### config.mk
export PLATFORM = asap7
export DESIGN_NAME = wm_cycle_sequencer
export DESIGN_NICKNAME = d
export VERILOG_FILES = /design/src/rtl/appliance_pkg.sv /design/src/rtl/tick_prescaler.sv /design/src/rtl/wm_cycle_sequencer.sv
export SDC_FILE = /design/constraint.sdc
export NUM_CORES = 1
export LEC_CHECK = 0
export ABC_CLOCK_PERIOD_IN_PS = 395
export BUFFER_PORTS_ARGS = -buffer_cell BUFx2_ASAP7_75t_R
export CAP_MARGIN = 20
export CORE_MARGIN = 1
export CORE_UTILIZATION = 35
export CORNER = TC
export CTS_BUF_LIST = BUFx2_ASAP7_75t_R BUFx4_ASAP7_75t_R BUFx8_ASAP7_75t_R
export CTS_CLUSTER_DIAMETER = 10
export DETAILED_ROUTE_END_ITERATION = 10
export MAX_ROUTING_LAYER = M5
export PLACE_DENSITY = 0.62
export SYNTH_ARGS = -nofsm -noshare
export SYNTH_HDL_FRONTEND = slang
export SYNTH_SLANG_ARGS = --single-unit
### constraint.sdc
# times in ps, capacitances in fF
create_clock -name clk -period 395 [get_ports clk]
set_input_delay 79 -clock clk [delete_from_list [all_inputs] [get_ports clk]]
set_output_delay 79 -clock clk [all_outputs]
set_load 2 [all_outputs]
### src/rtl/appliance_pkg.sv
// Shared appliance-controller definitions: phase codes, setting width and
// the heavy-load threshold used by the washing-machine sequencer.
package appliance_pkg;

  localparam int unsigned DW         = 5;
  localparam int unsigned HEAVY_LOAD = 20;

  typedef enum logic [2:0] {
    PH_IDLE   = 3'd0,
    PH_WASH   = 3'd1,
    PH_RINSE  = 3'd2,
    PH_SPIN   = 3'd3,
    PH_DONE   = 3'd4,
    PH_DRAIN  = 3'd5,
    PH_RINSE2 = 3'd6
  } phase_e;

endpackage

### src/rtl/tick_prescaler.sv
// Divides clk down to one-cycle duration-unit ticks.
// Ports:
//   clk, rst_n : clock, synchronous active-low reset
//   clear      : restart the count at 0 (wins over hold)
//   hold       : freeze the count
//   tick       : high while the count sits at TICK_DIV-1
module tick_prescaler #(
  parameter int unsigned TICK_DIV = 10
) (
  input  logic clk,
  input  logic rst_n,
  input  logic clear,
  input  logic hold,
  output logic tick
);

  localparam int unsigned CW = $clog2(TICK_DIV);

  logic [CW-1:0] count;

  assign tick = (count == CW'(TICK_DIV - 1));

  // Count register: clear > hold > wrap/increment
  always_ff @(posedge clk) begin
    if (!rst_n) begin
      count <= '0;
    end else if (clear) begin
      count <= '0;
    end else if (!hold) begin
      count <= tick ? '0 : count + CW'(1);
    end
  end

endmodule

### src/rtl/wm_cycle_sequencer.sv
// Washing-machine cycle sequencer: runs WASH, RINSE, [RINSE2], SPIN from
// latched durations, skipping zero-length phases, with pause and abort/drain.
// Optional feature macro: WM_EXTRA_RINSE_EN adds RINSE2 for heavy loads.
// Ports:
//   clk, rst_n                       : clock, synchronous active-low reset
//   start, pause, abort              : cycle control
//   wash_time, rinse_time, spin_time : phase durations in ticks
//   cloth                            : load level, 0 = empty drum
//   phase, remaining                 : current phase code and ticks left
//   water_valve, drain_valve, motor_en : actuator enables
//   busy, done, error                : status; done/error are one-cycle pulses
module wm_cycle_sequencer #(
  parameter int unsigned TICK_DIV = 10,
  parameter int unsigned DW       = appliance_pkg::DW
) (
  input  logic          clk,
  input  logic          rst_n,
  input  logic          start,
  input  logic          pause,
  input  logic          abort,
  input  logic [DW-1:0] wash_time,
  input  logic [DW-1:0] rinse_time,
  input  logic [DW-1:0] spin_time,
  input  logic [DW-1:0] cloth,
  output logic [2:0]    phase,
  output logic [DW-1:0] remaining,
  output logic          water_valve,
  output logic          drain_valve,
  output logic          motor_en,
  output logic          busy,
  output logic          done,
  output logic          error
);

  import appliance_pkg::*;

  phase_e        state, state_nxt;
  logic [DW-1:0] remaining_nxt;
  logic [DW-1:0] wash_q, rinse_q, spin_q;
  logic          heavy;
  logic          heavy_start;
  logic          accept;
  logic          tick, presc_clear, presc_hold;
  logic          frozen;
  logic          error_nxt;
  logic          water_nxt, drain_nxt, motor_nxt;

  // Position of a phase in the run order; 0 means "before the first phase"
  function automatic logic [2:0] order_of(input phase_e p);
    case (p)
      PH_WASH:   order_of = 3'd1;
      PH_RINSE:  order_of = 3'd2;
      PH_RINSE2: order_of = 3'd3;
      PH_SPIN:   order_of = 3'd4;
      default:   order_of = 3'd0;
    endcase
  endfunction

  // First phase after position 'after' with a nonzero duration, else DONE
  function automatic phase_e pick_phase(input logic [2:0] after,
                                        input logic [DW-1:0] w,
                                        input logic [DW-1:0] r,
                                        input logic [DW-1:0] s,
                                        input logic r2);
    if (after < 3'd1 && w != '0)      pick_phase = PH_WASH;
    else if (after < 3'd2 && r != '0) pick_phase = PH_RINSE;
    else if (after < 3'd3 && r2)      pick_phase = PH_RINSE2;
    else if (after < 3'd4 && s != '0) pick_phase = PH_SPIN;
    else                              pick_phase = PH_DONE;
  endfunction

  function automatic logic [DW-1:0] dur_of(input phase_e p,
                                           input logic [DW-1:0] w,
                                           input logic [DW-1:0] r,
                                           input logic [DW-1:0] s);
    case (p)
      PH_WASH:            dur_of = w;
      PH_RINSE, PH_RINSE2: dur_of = r;
      PH_SPIN:            dur_of = s;
      PH_DRAIN:           dur_of = DW'(1);
      default:            dur_of = '0;
    endcase
  endfunction

  assign accept = start && (cloth != '0);

`ifdef WM_EXTRA_RINSE_EN
  logic heavy_q;
  // RINSE2 only makes sense when there is a rinse duration to repeat
  assign heavy_start = (cloth >= DW'(HEAVY_LOAD)) && (rinse_time != '0);
  assign heavy       = heavy_q;

  always_ff @(posedge clk) begin
    if (!rst_n) begin
      heavy_q <= 1'b0;
    end else if (state == PH_IDLE && accept) begin
      heavy_q <= heavy_start;
    end
  end
`else
  assign heavy_start = 1'b0;
  assign heavy       = 1'b0;
`endif

  tick_prescaler #(
    .TICK_DIV (TICK_DIV)
  ) u_prescaler (
    .clk   (clk),
    .rst_n (rst_n),
    .clear (presc_clear),
    .hold  (presc_hold),
    .tick  (tick)
  );

  // Next-state, remaining and actuator decode
  always_comb begin
    state_nxt     = state;
    remaining_nxt = remaining;
    presc_clear   = 1'b0;
    presc_hold    = 1'b0;
    frozen        = 1'b0;
    error_nxt     = 1'b0;
    water_nxt     = 1'b0;
    drain_nxt     = 1'b0;
    motor_nxt     = 1'b0;

    case (state)
      PH_IDLE: begin
        presc_clear = 1'b1;
        if (start) begin
          if (cloth == '0) begin
            error_nxt = 1'b1;
          end else begin
            state_nxt     = pick_phase(3'd0, wash_time, rinse_time, spin_time,
                                       heavy_start);
            remaining_nxt = dur_of(state_nxt, wash_time, rinse_time, spin_time);
          end
        end
      end
      PH_DONE: begin
        presc_clear = 1'b1;
        state_nxt   = PH_IDLE;
      end
      PH_DRAIN: begin
        if (tick) begin
          state_nxt     = PH_IDLE;
          remaining_nxt = '0;
          presc_clear   = 1'b1;
        end
      end
      default: begin
        if (abort) begin
          state_nxt     = PH_DRAIN;
          remaining_nxt = DW'(1);
          presc_clear   = 1'b1;
        end else if (pause) begin
          presc_hold = 1'b1;
          frozen     = 1'b1;
        end else if (tick) begin
          if (remaining <= DW'(1)) begin
            state_nxt     = pick_phase(order_of(state), wash_q, rinse_q, spin_q,
                                       heavy);
            remaining_nxt = dur_of(state_nxt, wash_q, rinse_q, spin_q);
            presc_clear   = 1'b1;
          end else begin
            remaining_nxt = remaining - DW'(1);
          end
        end
      end
    endcase

    if (!frozen) begin
      water_nxt = (state_nxt == PH_WASH) || (state_nxt == PH_RINSE) ||
                  (state_nxt == PH_RINSE2);
      motor_nxt = water_nxt || (state_nxt == PH_SPIN);
      drain_nxt = (state_nxt == PH_SPIN) || (state_nxt == PH_DRAIN);
    end
  end

  // State, settings and registered outputs
  always_ff @(posedge clk) begin
    if (!rst_n) begin
      state       <= PH_IDLE;
      remaining   <= '0;
      wash_q      <= '0;
      rinse_q     <= '0;
      spin_q      <= '0;
      water_valve <= 1'b0;
      drain_valve <= 1'b0;
      motor_en    <= 1'b0;
      busy        <= 1'b0;
      done        <= 1'b0;
      error       <= 1'b0;
    end else begin
      state       <= state_nxt;
      remaining   <= remaining_nxt;
      water_valve <= water_nxt;
      drain_valve <= drain_nxt;
      motor_en    <= motor_nxt;
      busy        <= (state_nxt != PH_IDLE);
      done        <= (state_nxt == PH_DONE);
      error       <= error_nxt;
      if (state == PH_IDLE && accept) begin
        wash_q  <= wash_time;
        rinse_q <= rinse_time;
        spin_q  <= spin_time;
      end
    end
  end

  assign phase = 3'(state);

endmodule

==> impl_metrics.csv, run 1 <==
group,metric,value,unit
outcome,status,"finished clean",
setup_path,critPathKind,"reg2reg",
synthesis,seq_area_frac_synth,31.6,%
routing,wl_m3,310,um
die,coreArea,85.3,um^2
setup_path,crit_arrival,388,ps
synthesis,ys.flop_type,"DFFHQNx1",
routing,wl_m4,53,um
clock_tree,cts.repair.resized,0,
worst_hold_path,hold_path.class,"in2reg",
synthesis,syn_area_per_cell,0.129,um^2
synthesis,yosysTopAreaCellShare,31.6,%
sta,drv_slew,0,
routing,m2_length,290,um
global_route,grt_max_degree,27,
setup_path,crit_required,435,ps
die,dieArea,128,um^2
finish,final_core_util,41.2,%
sta,min_period,347,ps
finish,nNetsFinal,299,
sta,fin_crit_sh,87.9,%
global_route,track_usage,8.37,%
clock_tree,cts_root_buf,"BUFx2",
clock_tree,cts_tree,"built",
setup_path,max_stage_delay,85,ps
sta,hold_viol,0,
routing,drt_iter0_drc,52,
synthesis,synthDistinctLibCells,41,
synthesis,netlist_area,30.5,um^2
routing,wire_per_inst,1.94,um
setup_path,cp_cell_sequence,"INVx4, OR4x1, OR3x2, OR4x1, NAND3x2, XNOR2x1, AND3x2",
power,leakage,0.0287,uW
sta,tns,0,ps
synthesis,synth_cells,237,
job,drv_cap,0,
finish,drive_above_1_share,43.3,%
synthesis,yosysTopAreaCell,"DFFHQNx1",
global_route,grt_overflow,0,
place,dpl_cell_area,34.6,um^2
die,die_h,11.3,um
power,total_power,262,uW
routing,vias,2390,
synthesis,yosys_warnings,1,
die,start_util,35.8,%
sta,slew_headroom,71.2,%
die,die_w,11.3,um
place,place.gp.congestion,0.559,
clock_tree,path_clk_slew,34,ps
sta,fmax,2.88,GHz
finish,final_cell_mix,"44 x BUFx2, 33 x DFFHQNx1, 31 x OA211x2, 23 x NAND2x1, 15 x INVx1",
finish,final_common_cell,"BUFx2",
sta,tightest_slew,92.3,ps
routing,detail_route.first_pass.iterations,2,
synthesis,synth-async-reset-ratio,0,%
clock_tree,clock-sinks,33,
clock_tree,clock_tree.buffer_depth,2,
clock_tree,hold_buffers,0,
clock_tree,htree_levels,2,
routing,wl,667,um
global_route,grt_pass1_vias,2133,
synthesis,yosys-top-cells-area,"DFFHQNx1 32%, OA211x2 12%, NAND2x1 6.6%",
setup_path,reg2reg_setup_slack,48,ps
setup_path,crit-reg2reg-launch,"remaining[1]",
sta,grt_setup_unrepaired,"no",
sta,timing.hold.ws,55.3,ps
routing,antenna_left,0,
synthesis,synth-seq-cells,33,
clock_tree,numCtsBuffers,5,
power,p_per_area,7460,nW/um^2
setup_path,worstSetupEndpoint,"drain_valve",
finish,final_area,35.1,um^2
clock_tree,cts_setup_buffers,0,
die,num_rows,34,
setup_path,worstReg2RegEnd,"drain_valve",
setup_path,end_kind,"flip-flop",
synthesis,synthesis.nets,262,
power,ir_worst_vdd,0.00162,V
setup_path,r2r_cells,7,
finish,antenna_cells,0,
finish,areaGrowthSynthToFinish,15.2,%
sta,clock_skew,5.37,ps
sta,setup_viol,0,
place,place_hpwl,518,um
setup_path,cp_max_fo,6,
setup_path,cp_common_cell,"OR4x1",
place,numPortBuffers,38,
setup_path,crit_path_start_kind,"flip-flop",
die,io_pins,39,
clock_tree,insertion_delay,53,ps
global_route,grt_first_pass_wirelength,1040,um
routing,vias_per_cell,6.97,
setup_path,cp_slowest_cell,"DFFHQNx1",
setup_path,cp-startpoint,"remaining[1]",
routing,drc,0,
-- metal layers --
metal | global-route usage, % | share of wire, % | vias to the layer above
M1 | - | - | 948
M2 | 15.8 | 43 | 1284
M3 | 12.2 | 46 | 136
M4 | 1.83 | 7.9 | 22
M5 | 1.50 | 2.1 | 0
M6 | - | 0 | 0
M7 | - | 0 | -
-- synth_stat cells (2+ instances only) --
cell type,n
AND2x2,9
AND3x1,10
AND3x2,2
AND5x1,2
AO21x1,13
AO221x1,9
AO22x1,3
AO32x1,3
AOI211x1,2
AOI21x1,5
AOI221x1,2
AOI22x1,2
BUFx2,8
BUFx3,2
DFFHQNx1,33
INVx1,15
INVx2,4
INVx3,2
NAND2x1,23
NOR2x1,11
OA211x2,31
OA21x2,6
OAI21x1,3
OR2x2,3
OR3x1,7
OR4x1,8
OR5x1,2
XNOR2x2,3
XOR2x2,2
-- how the worst min path moves through the flow --
stage                        startpoint  cells after the start  slack [ps]           end
after floorplan            remaining[0]                      1          68  remaining[0]
after global placement     remaining[0]                      1          74  remaining[0]
after detailed placement   remaining[0]                      1          74  remaining[0]
after CTS                 rinse_time[2]                      2          55    rinse_q[2]
after global routing      rinse_time[2]                      2          53    rinse_q[2]
final                     rinse_time[2]                      2          55    rinse_q[2]
-- critical path: cells and delay by family, from the launching register on --
kind / cells / cell delay [ps]
flops: 1 / 85
xor+xnor: 1 / 27
buf+inv: 1 / 12
simple gates: 5 / 209
-- registers in the layout (all words and copies together) (netlist names) --
signal,cells
spin_q,5
wash_q,5
water_valve,1
phase,3
error,1
busy,1
drain_valve,1
motor_en,1
done,1
u_prescaler.count,4
remaining,5
rinse_q,5
-- stage by stage --
stage | setup WS, ps | std cells
after floorplan | 66.4 | 237
final | 47.6 | 343
after CTS | 53.7 | 343
after global placement | 53.9 | 335
after detailed placement | 53.5 | 335
after global routing | 44.2 | 343
-- kinds of logic after synthesis --
group | count (synthesis) | synth area share, %
flops | 33 | 31.6
simple gates | 84 | 27.0
compound gates | 80 | 31.2
buf+inv | 34 | 7.03
xor+xnor | 6 | 3.20
-- report_power, final --
| part | total [uW] | leakage [uW] | switching, uW | internal, uW |
|---|---|---|---|---|
| sequential | 121 | 0.00741 | 10.1 | 110 |
| combinational | 90.2 | 0.0208 | 45.4 | 44.8 |
| clock | 51.3 | 0.000512 | 34.6 | 16.6 |
-- cell type report --
class                      count  area (um^2)
clock buffer                   6        0.437
clock inverter                 2        0.117
fill                         458         50.1
inverter                      22         1.12
multi-input combinational    170         18.7
sequential                    33         9.62
tap                           68         1.98
timing repair buffer          42         3.12
Power figures use the tool's default switching activity.
==> run 2, diff against run 1 <==
PLACE_DENSITY = unset   (was 0.62)
RECOVER_POWER = 25   (was unset)
==> run 2 against run 1 <==
Against the previous run: count of clock-buffer cells in the layout unchanged; worst hold slack got worse by 0.89 ps; die area unchanged; via count about the same; cell count shrank 0.29%; setup slack improved by 7.4 ps; flip-flop and latch count did not move; sequential power hardly changed; first-iteration DRC count is 38% higher; critical path type unchanged; critical endpoint unchanged.
==> impl_metrics.csv, run 2 (same netlist as run 1, synthesis figures left out) <==
group,metric,value,unit
routing,wl_m3,307,um
job,drv_cap,0,
routing,wl_m4,47,um
clock_tree,path_clk_slew,35,ps
setup_path,cp_cell_sequence,"INVx1, OR4x1, OR3x2, OR4x1, NAND3x2, XNOR2x1, AND3x2",
clock_tree,clock_tree.buffer_depth,2,
finish,fillers,467,
place,numPortBuffers,38,
setup_path,crit_buf_inv,1,
sta,setup_viol,0,
setup_path,cp_common_cell,"OR4x1",
clock_tree,numCtsBuffers,5,
clock_tree,cts_root_buf,"BUFx2",
die,coreArea,85.3,um^2
place,place_ws,57.1,ps
power,ir_worst_vdd,0.00164,V
power,p_per_area,7730,nW/um^2
sta,grt_setup_unrepaired,"no",
global_route,grt_overflow,0,
finish,nNetsFinal,298,
finish,drive_above_1_share,42.3,%
sta,fmax,2.94,GHz
global_route,grt_pass1_vias,2095,
finish,final_cells,342,
finish,final_common_cell,"BUFx2",
routing,antenna_left,0,
setup_path,crit_required,439,ps
place,place.gp.congestion,0.604,
sta,fin_crit_sh,86.1,%
sta,worst_slack,55.0,ps
worst_hold_path,hold_path.class,"in2reg",
die,die_h,11.3,um
sta,tightest_slew,96.9,ps
power,total_power,272,uW
routing,drc,0,
finish,final_cell_mix,"43 x BUFx2, 33 x DFFHQNx1, 31 x OA211x2, 23 x NAND2x1, 16 x INVx1",
routing,m2_length,294,um
clock_tree,cts_setup_buffers,0,
outcome,status,"finished clean",
setup_path,crit_path_start_kind,"flip-flop",
die,io_pins,39,
routing,vias_per_cell,6.99,
finish,areaGrowthSynthToFinish,15.3,%
setup_path,cp_top_family,"simple AND/OR/NAND/NOR gates",
clock_tree,cts_tree,"built",
die,die_w,11.3,um
finish,antenna_cells,0,
clock_tree,clock-sinks,33,
setup_path,cp_slowest_cell,"DFFHQNx1",
setup_path,max_stage_delay,69,ps
die,start_util,35.8,%
sta,tns,0,ps
setup_path,critPathKind,"reg2reg",
sta,min_period,340,ps
routing,vias,2391,
place,place_hpwl,521,um
sta,drv_slew,0,
routing,wire_per_inst,1.96,um
routing,drt_iter0_drc,72,
setup_path,cp_max_fo,9,
sta,hold_viol,0,
global_route,grt_first_pass_wirelength,1050,um
routing,detail_route.first_pass.iterations,4,
place,dp_cells,334,
setup_path,crit_arrival,384,ps
power,leakage,0.0287,uW
sta,timing.hold.ws,54.4,ps
die,num_rows,34,
routing,wl,670,um
setup_path,end_kind,"flip-flop",
routing,topRoutingLayerUsed,"M5",
clock_tree,insertion_delay,55,ps
clock_tree,htree_levels,2,
finish,register_area,9.62,um^2
clock_tree,hold_buffers,0,
finish,multi_input_area,18.7,um^2
global_route,track_usage,8.51,%
clock_tree,cts.repair.resized,0,
sta,clock_skew,6.10,ps
global_route,grt_max_degree,31,
die,dieArea,128,um^2
sta,slew_headroom,69.7,%
-- run 2: changes by cell type in the layout (fill, tap and decap cells not counted) --
cell / before / now
INVx4: 1 / 2
AND3x2: 2 / 1
INVx3: 2 / 3
BUFx3: 4 / 3
INVx1: 15 / 16
AND3x1: 10 / 11
INVx2: 6 / 3
BUFx2: 44 / 43
BUFx8: 0 / 1
-- run 2: where the power goes --
group	leakage (uW)	total [uW]	switching (uW)	internal [uW]
Sequential	0.00741	121	10.4	110
Combinational	0.0205	89.6	45.0	44.5
Clock	0.000759	61.4	37.8	23.6
Total	0.0287	272	93.3	179
-- run 2: cell type report --
| cell class | instances | area share, % |
|---|---|---|
| multi-input combinational | 170 | 53.2 |
| sequential | 33 | 27.4 |
| timing repair buffer | 41 | 8.63 |
| tap | 68 | 5.64 |
| inverter | 22 | 3.15 |
| clock buffer | 6 | 1.53 |
| clock inverter | 2 | 0.456 |
-- run 2: worst paths after layout --
check | startpoint | endpoint | slack (ps) | cells past startpoint
worst min-delay path | spin_time[1] | spin_q[1] | 54 | 2
worst max-delay path | u_prescaler.count[1] | drain_valve | 55 | 7
worst max register to register | u_prescaler.count[1] | drain_valve | 55 | 7
worst min register to register | remaining[0] | remaining[0] | 71 | 1
-- run 2: layer usage --
metal | vias up | GRT usage (%)
M7 | - | -
M6 | 0 | -
M5 | 0 | 1.97
M4 | 25 | 1.70
M3 | 127 | 11.9
M2 | 1292 | 16.4
M1 | 947 | -
-- run 2: worst register-to-register path, stage delays in order, from the launching register on --
cell and delay [ps]:
DFFHQNx1 69, INVx1 16, OR4x1 61, OR3x2 53
OR4x1 48, NAND3x2 28, XNOR2x1 27, AND3x2 29
-- run 2: through the flow --
stage | area (um^2) | util [%]
after CTS | 35.2 | 41.3
after global routing | 35.2 | 41.2
after floorplan | 30.5 | -
final | 35.2 | 41.2
after global placement | 34.5 | 40.4
after detailed placement | 34.5 | 40.4
==> run 3, diff against run 2 <==
ABC_CLOCK_PERIOD_IN_PS = 350   (was 395)
clock period = 350 ps   (was 395 ps; I/O delays follow)
==> run 3 against run 2 <==
Against the previous run: register-to-register slack lost 38 ps; global-route usage decreased by 0.084 points; die area unchanged; non-clock buffer count increased by 8; critical path type unchanged; largest cell class unchanged; largest power group unchanged.
==> impl_metrics.csv, run 3 (same netlist as run 1, synthesis figures left out) <==
group,metric,value,unit
finish,final_area,35.8,um^2
place,place_hpwl,517,um
setup_path,critPathKind,"reg2reg",
power,total_power,304,uW
routing,drt_iter0_drc,89,
finish,final_cell_mix,"44 x BUFx2, 33 x DFFHQNx1, 31 x OA211x2, 23 x NAND2x1, 16 x INVx1",
setup_path,reg2reg_setup_slack,17,ps
die,dieArea,128,um^2
power,switching_share,32.7,%
setup_path,cp_common_cell,"OR4x1",
sta,slew_headroom,70.0,%
sta,tns,0,ps
clock_tree,insertion_delay,52,ps
routing,drc,0,
setup_path,max_stage_delay,68,ps
finish,drive_above_1_share,43.8,%
clock_tree,numCtsBuffers,5,
die,die_w,11.3,um
job,drv_cap,0,
finish,antenna_cells,0,
global_route,grt_max_degree,31,
global_route,grt_first_pass_wirelength,1050,um
routing,wire_per_inst,1.87,um
finish,register_area,9.62,um^2
clock_tree,cts_tree,"built",
power,power.internal,204,uW
setup_path,worstReg2RegEnd,"drain_valve",
power,seqPwrFrac,44.1,%
place,place.gp.congestion,0.610,
routing,antenna_left,0,
routing,vias,2381,
setup_path,crit_required,390,ps
setup_path,crit_path_start_kind,"flip-flop",
routing,detail_route.first_pass.iterations,4,
die,coreArea,85.3,um^2
global_route,grt_pass1_vias,2197,
sta,hold_viol,0,
setup_path,worstSetupEndpoint,"drain_valve",
finish,fillers,453,
power,combPwrFrac,35.0,%
die,start_util,35.8,%
clock_tree,htree_levels,2,
place,numPortBuffers,38,
setup_path,cp_slowest_cell,"DFFHQNx1",
sta,clock_skew,4.22,ps
power,p_per_area,8490,nW/um^2
clock_tree,clock-sinks,33,
clock_tree,cts.repair.resized,0,
sta,drv_slew,0,
die,io_pins,39,
place,dpl_cell_area,35.2,um^2
setup_path,end_kind,"flip-flop",
setup_path,cp-startpoint,"remaining[4]",
setup_path,r2r_cells,7,
global_route,grt_overflow,0,
power,p_sw,99.4,uW
setup_path,crit-reg2reg-launch,"remaining[4]",
sta,fmax,3.01,GHz
finish,multi_input_area,18.7,um^2
finish,areaGrowthSynthToFinish,17.3,%
setup_path,cp_max_fo,5,
outcome,status,"finished clean",
power,ir_worst_vdd,0.00171,V
clock_tree,cts_setup_buffers,0,
sta,tightest_slew,95.9,ps
clock_tree,path_clk_slew,31,ps
clock_tree,hold_buffers,0,
clock_tree,clock_tree.buffer_depth,2,
die,die_h,11.3,um
sta,grt_setup_unrepaired,"no",
setup_path,cp_cell_sequence,"INVx1, OR4x1, OR3x2, OR4x1, NAND3x2, XNOR2x1, AND3x2",
sta,min_period,333,ps
clock_tree,cts_root_buf,"BUFx2",
routing,vias_per_cell,6.82,
sta,setup_viol,0,
power,power_frac_clock,20.9,%
die,num_rows,34,
worst_hold_path,hold_path.class,"in2reg",
finish,nNetsFinal,306,
global_route,track_usage,8.43,%
power,leakage,0.0299,uW
routing,wl,654,um
sta,fin_crit_sh,95.1,%
setup_path,crit_arrival,373,ps
finish,final_common_cell,"BUFx2",
run 3: changes by cell type in the layout (fill, tap and decap cells not counted):
cell   previous run  this run
BUFx2            43        44
BUFx3             3        11
INVx3             3         2
INVx4             2         1
run 3: critical path: cells and delay by family (launching register included):
family                    cells  cell delay (ps)
and+or+nand+nor               5              204
DFF                           1               68
xor gates and xnor gates      1               26
buffers and inverters         1               21
run 3: layer usage:
metal	GRT usage (%)	vias to the layer above	part of all wire, %	wire length (um)
M6	-	0	0	0
M4	1.77	21	6.3	41
M2	15.5	1273	45	293
M1	-	961	-	-
M7	-	-	0	0
M5	2.07	0	2.9	19
M3	12.3	126	46	300
run 3: worst min path at each step:
| stage | to | startpoint | slack [ps] | cells past startpoint |
|---|---|---|---|---|
| 2_1_floorplan | remaining[0] | remaining[0] | 68 | 1 |
| 3_3_place_gp | remaining[0] | remaining[0] | 74 | 1 |
| 3_5_place_dp | remaining[0] | remaining[0] | 74 | 1 |
| 4_1_cts | spin_q[2] | spin_time[2] | 47 | 2 |
| 5_1_grt | spin_q[2] | spin_time[2] | 46 | 2 |
| 6_report | spin_q[2] | spin_time[2] | 48 | 2 |
run 3: power by group through the flow:
stage / Combinational (uW) / Clock [uW] / Sequential [uW]
6_report: 106 / 63.5 / 134
3_3_place_gp: 106 / 0 / 139
5_1_grt: 112 / 67.4 / 135
4_1_cts: 107 / 64.3 / 134
2_1_floorplan: 84.2 / 0 / 139
3_5_place_dp: 106 / 0 / 139
run 3: cell type report:
| cell class | count | share of cell area, % |
|---|---|---|
| inverters | 22 | 3.10 |
| clock buffers | 7 | 1.71 |
| repair buffers | 49 | 10.4 |
| well taps | 68 | 5.54 |
| flip-flops and latches | 33 | 26.9 |
| multi-input cells | 170 | 52.3 |
run 3: per-stage QoR:
stage / worst slack, ps / std cells / hold slack (ps) / utilization [%]
finish: 17.2 / 349 / 48.0 / 41.9
global route: 12.2 / 349 / 45.9 / 41.9
CTS: 24.0 / 349 / 47.1 / 42.0
detailed placement: 24.4 / 342 / 73.5 / 41.3
global placement: 27.6 / 342 / 73.6 / 41.3
floorplan: 21.4 / 237 / 68.2 / -
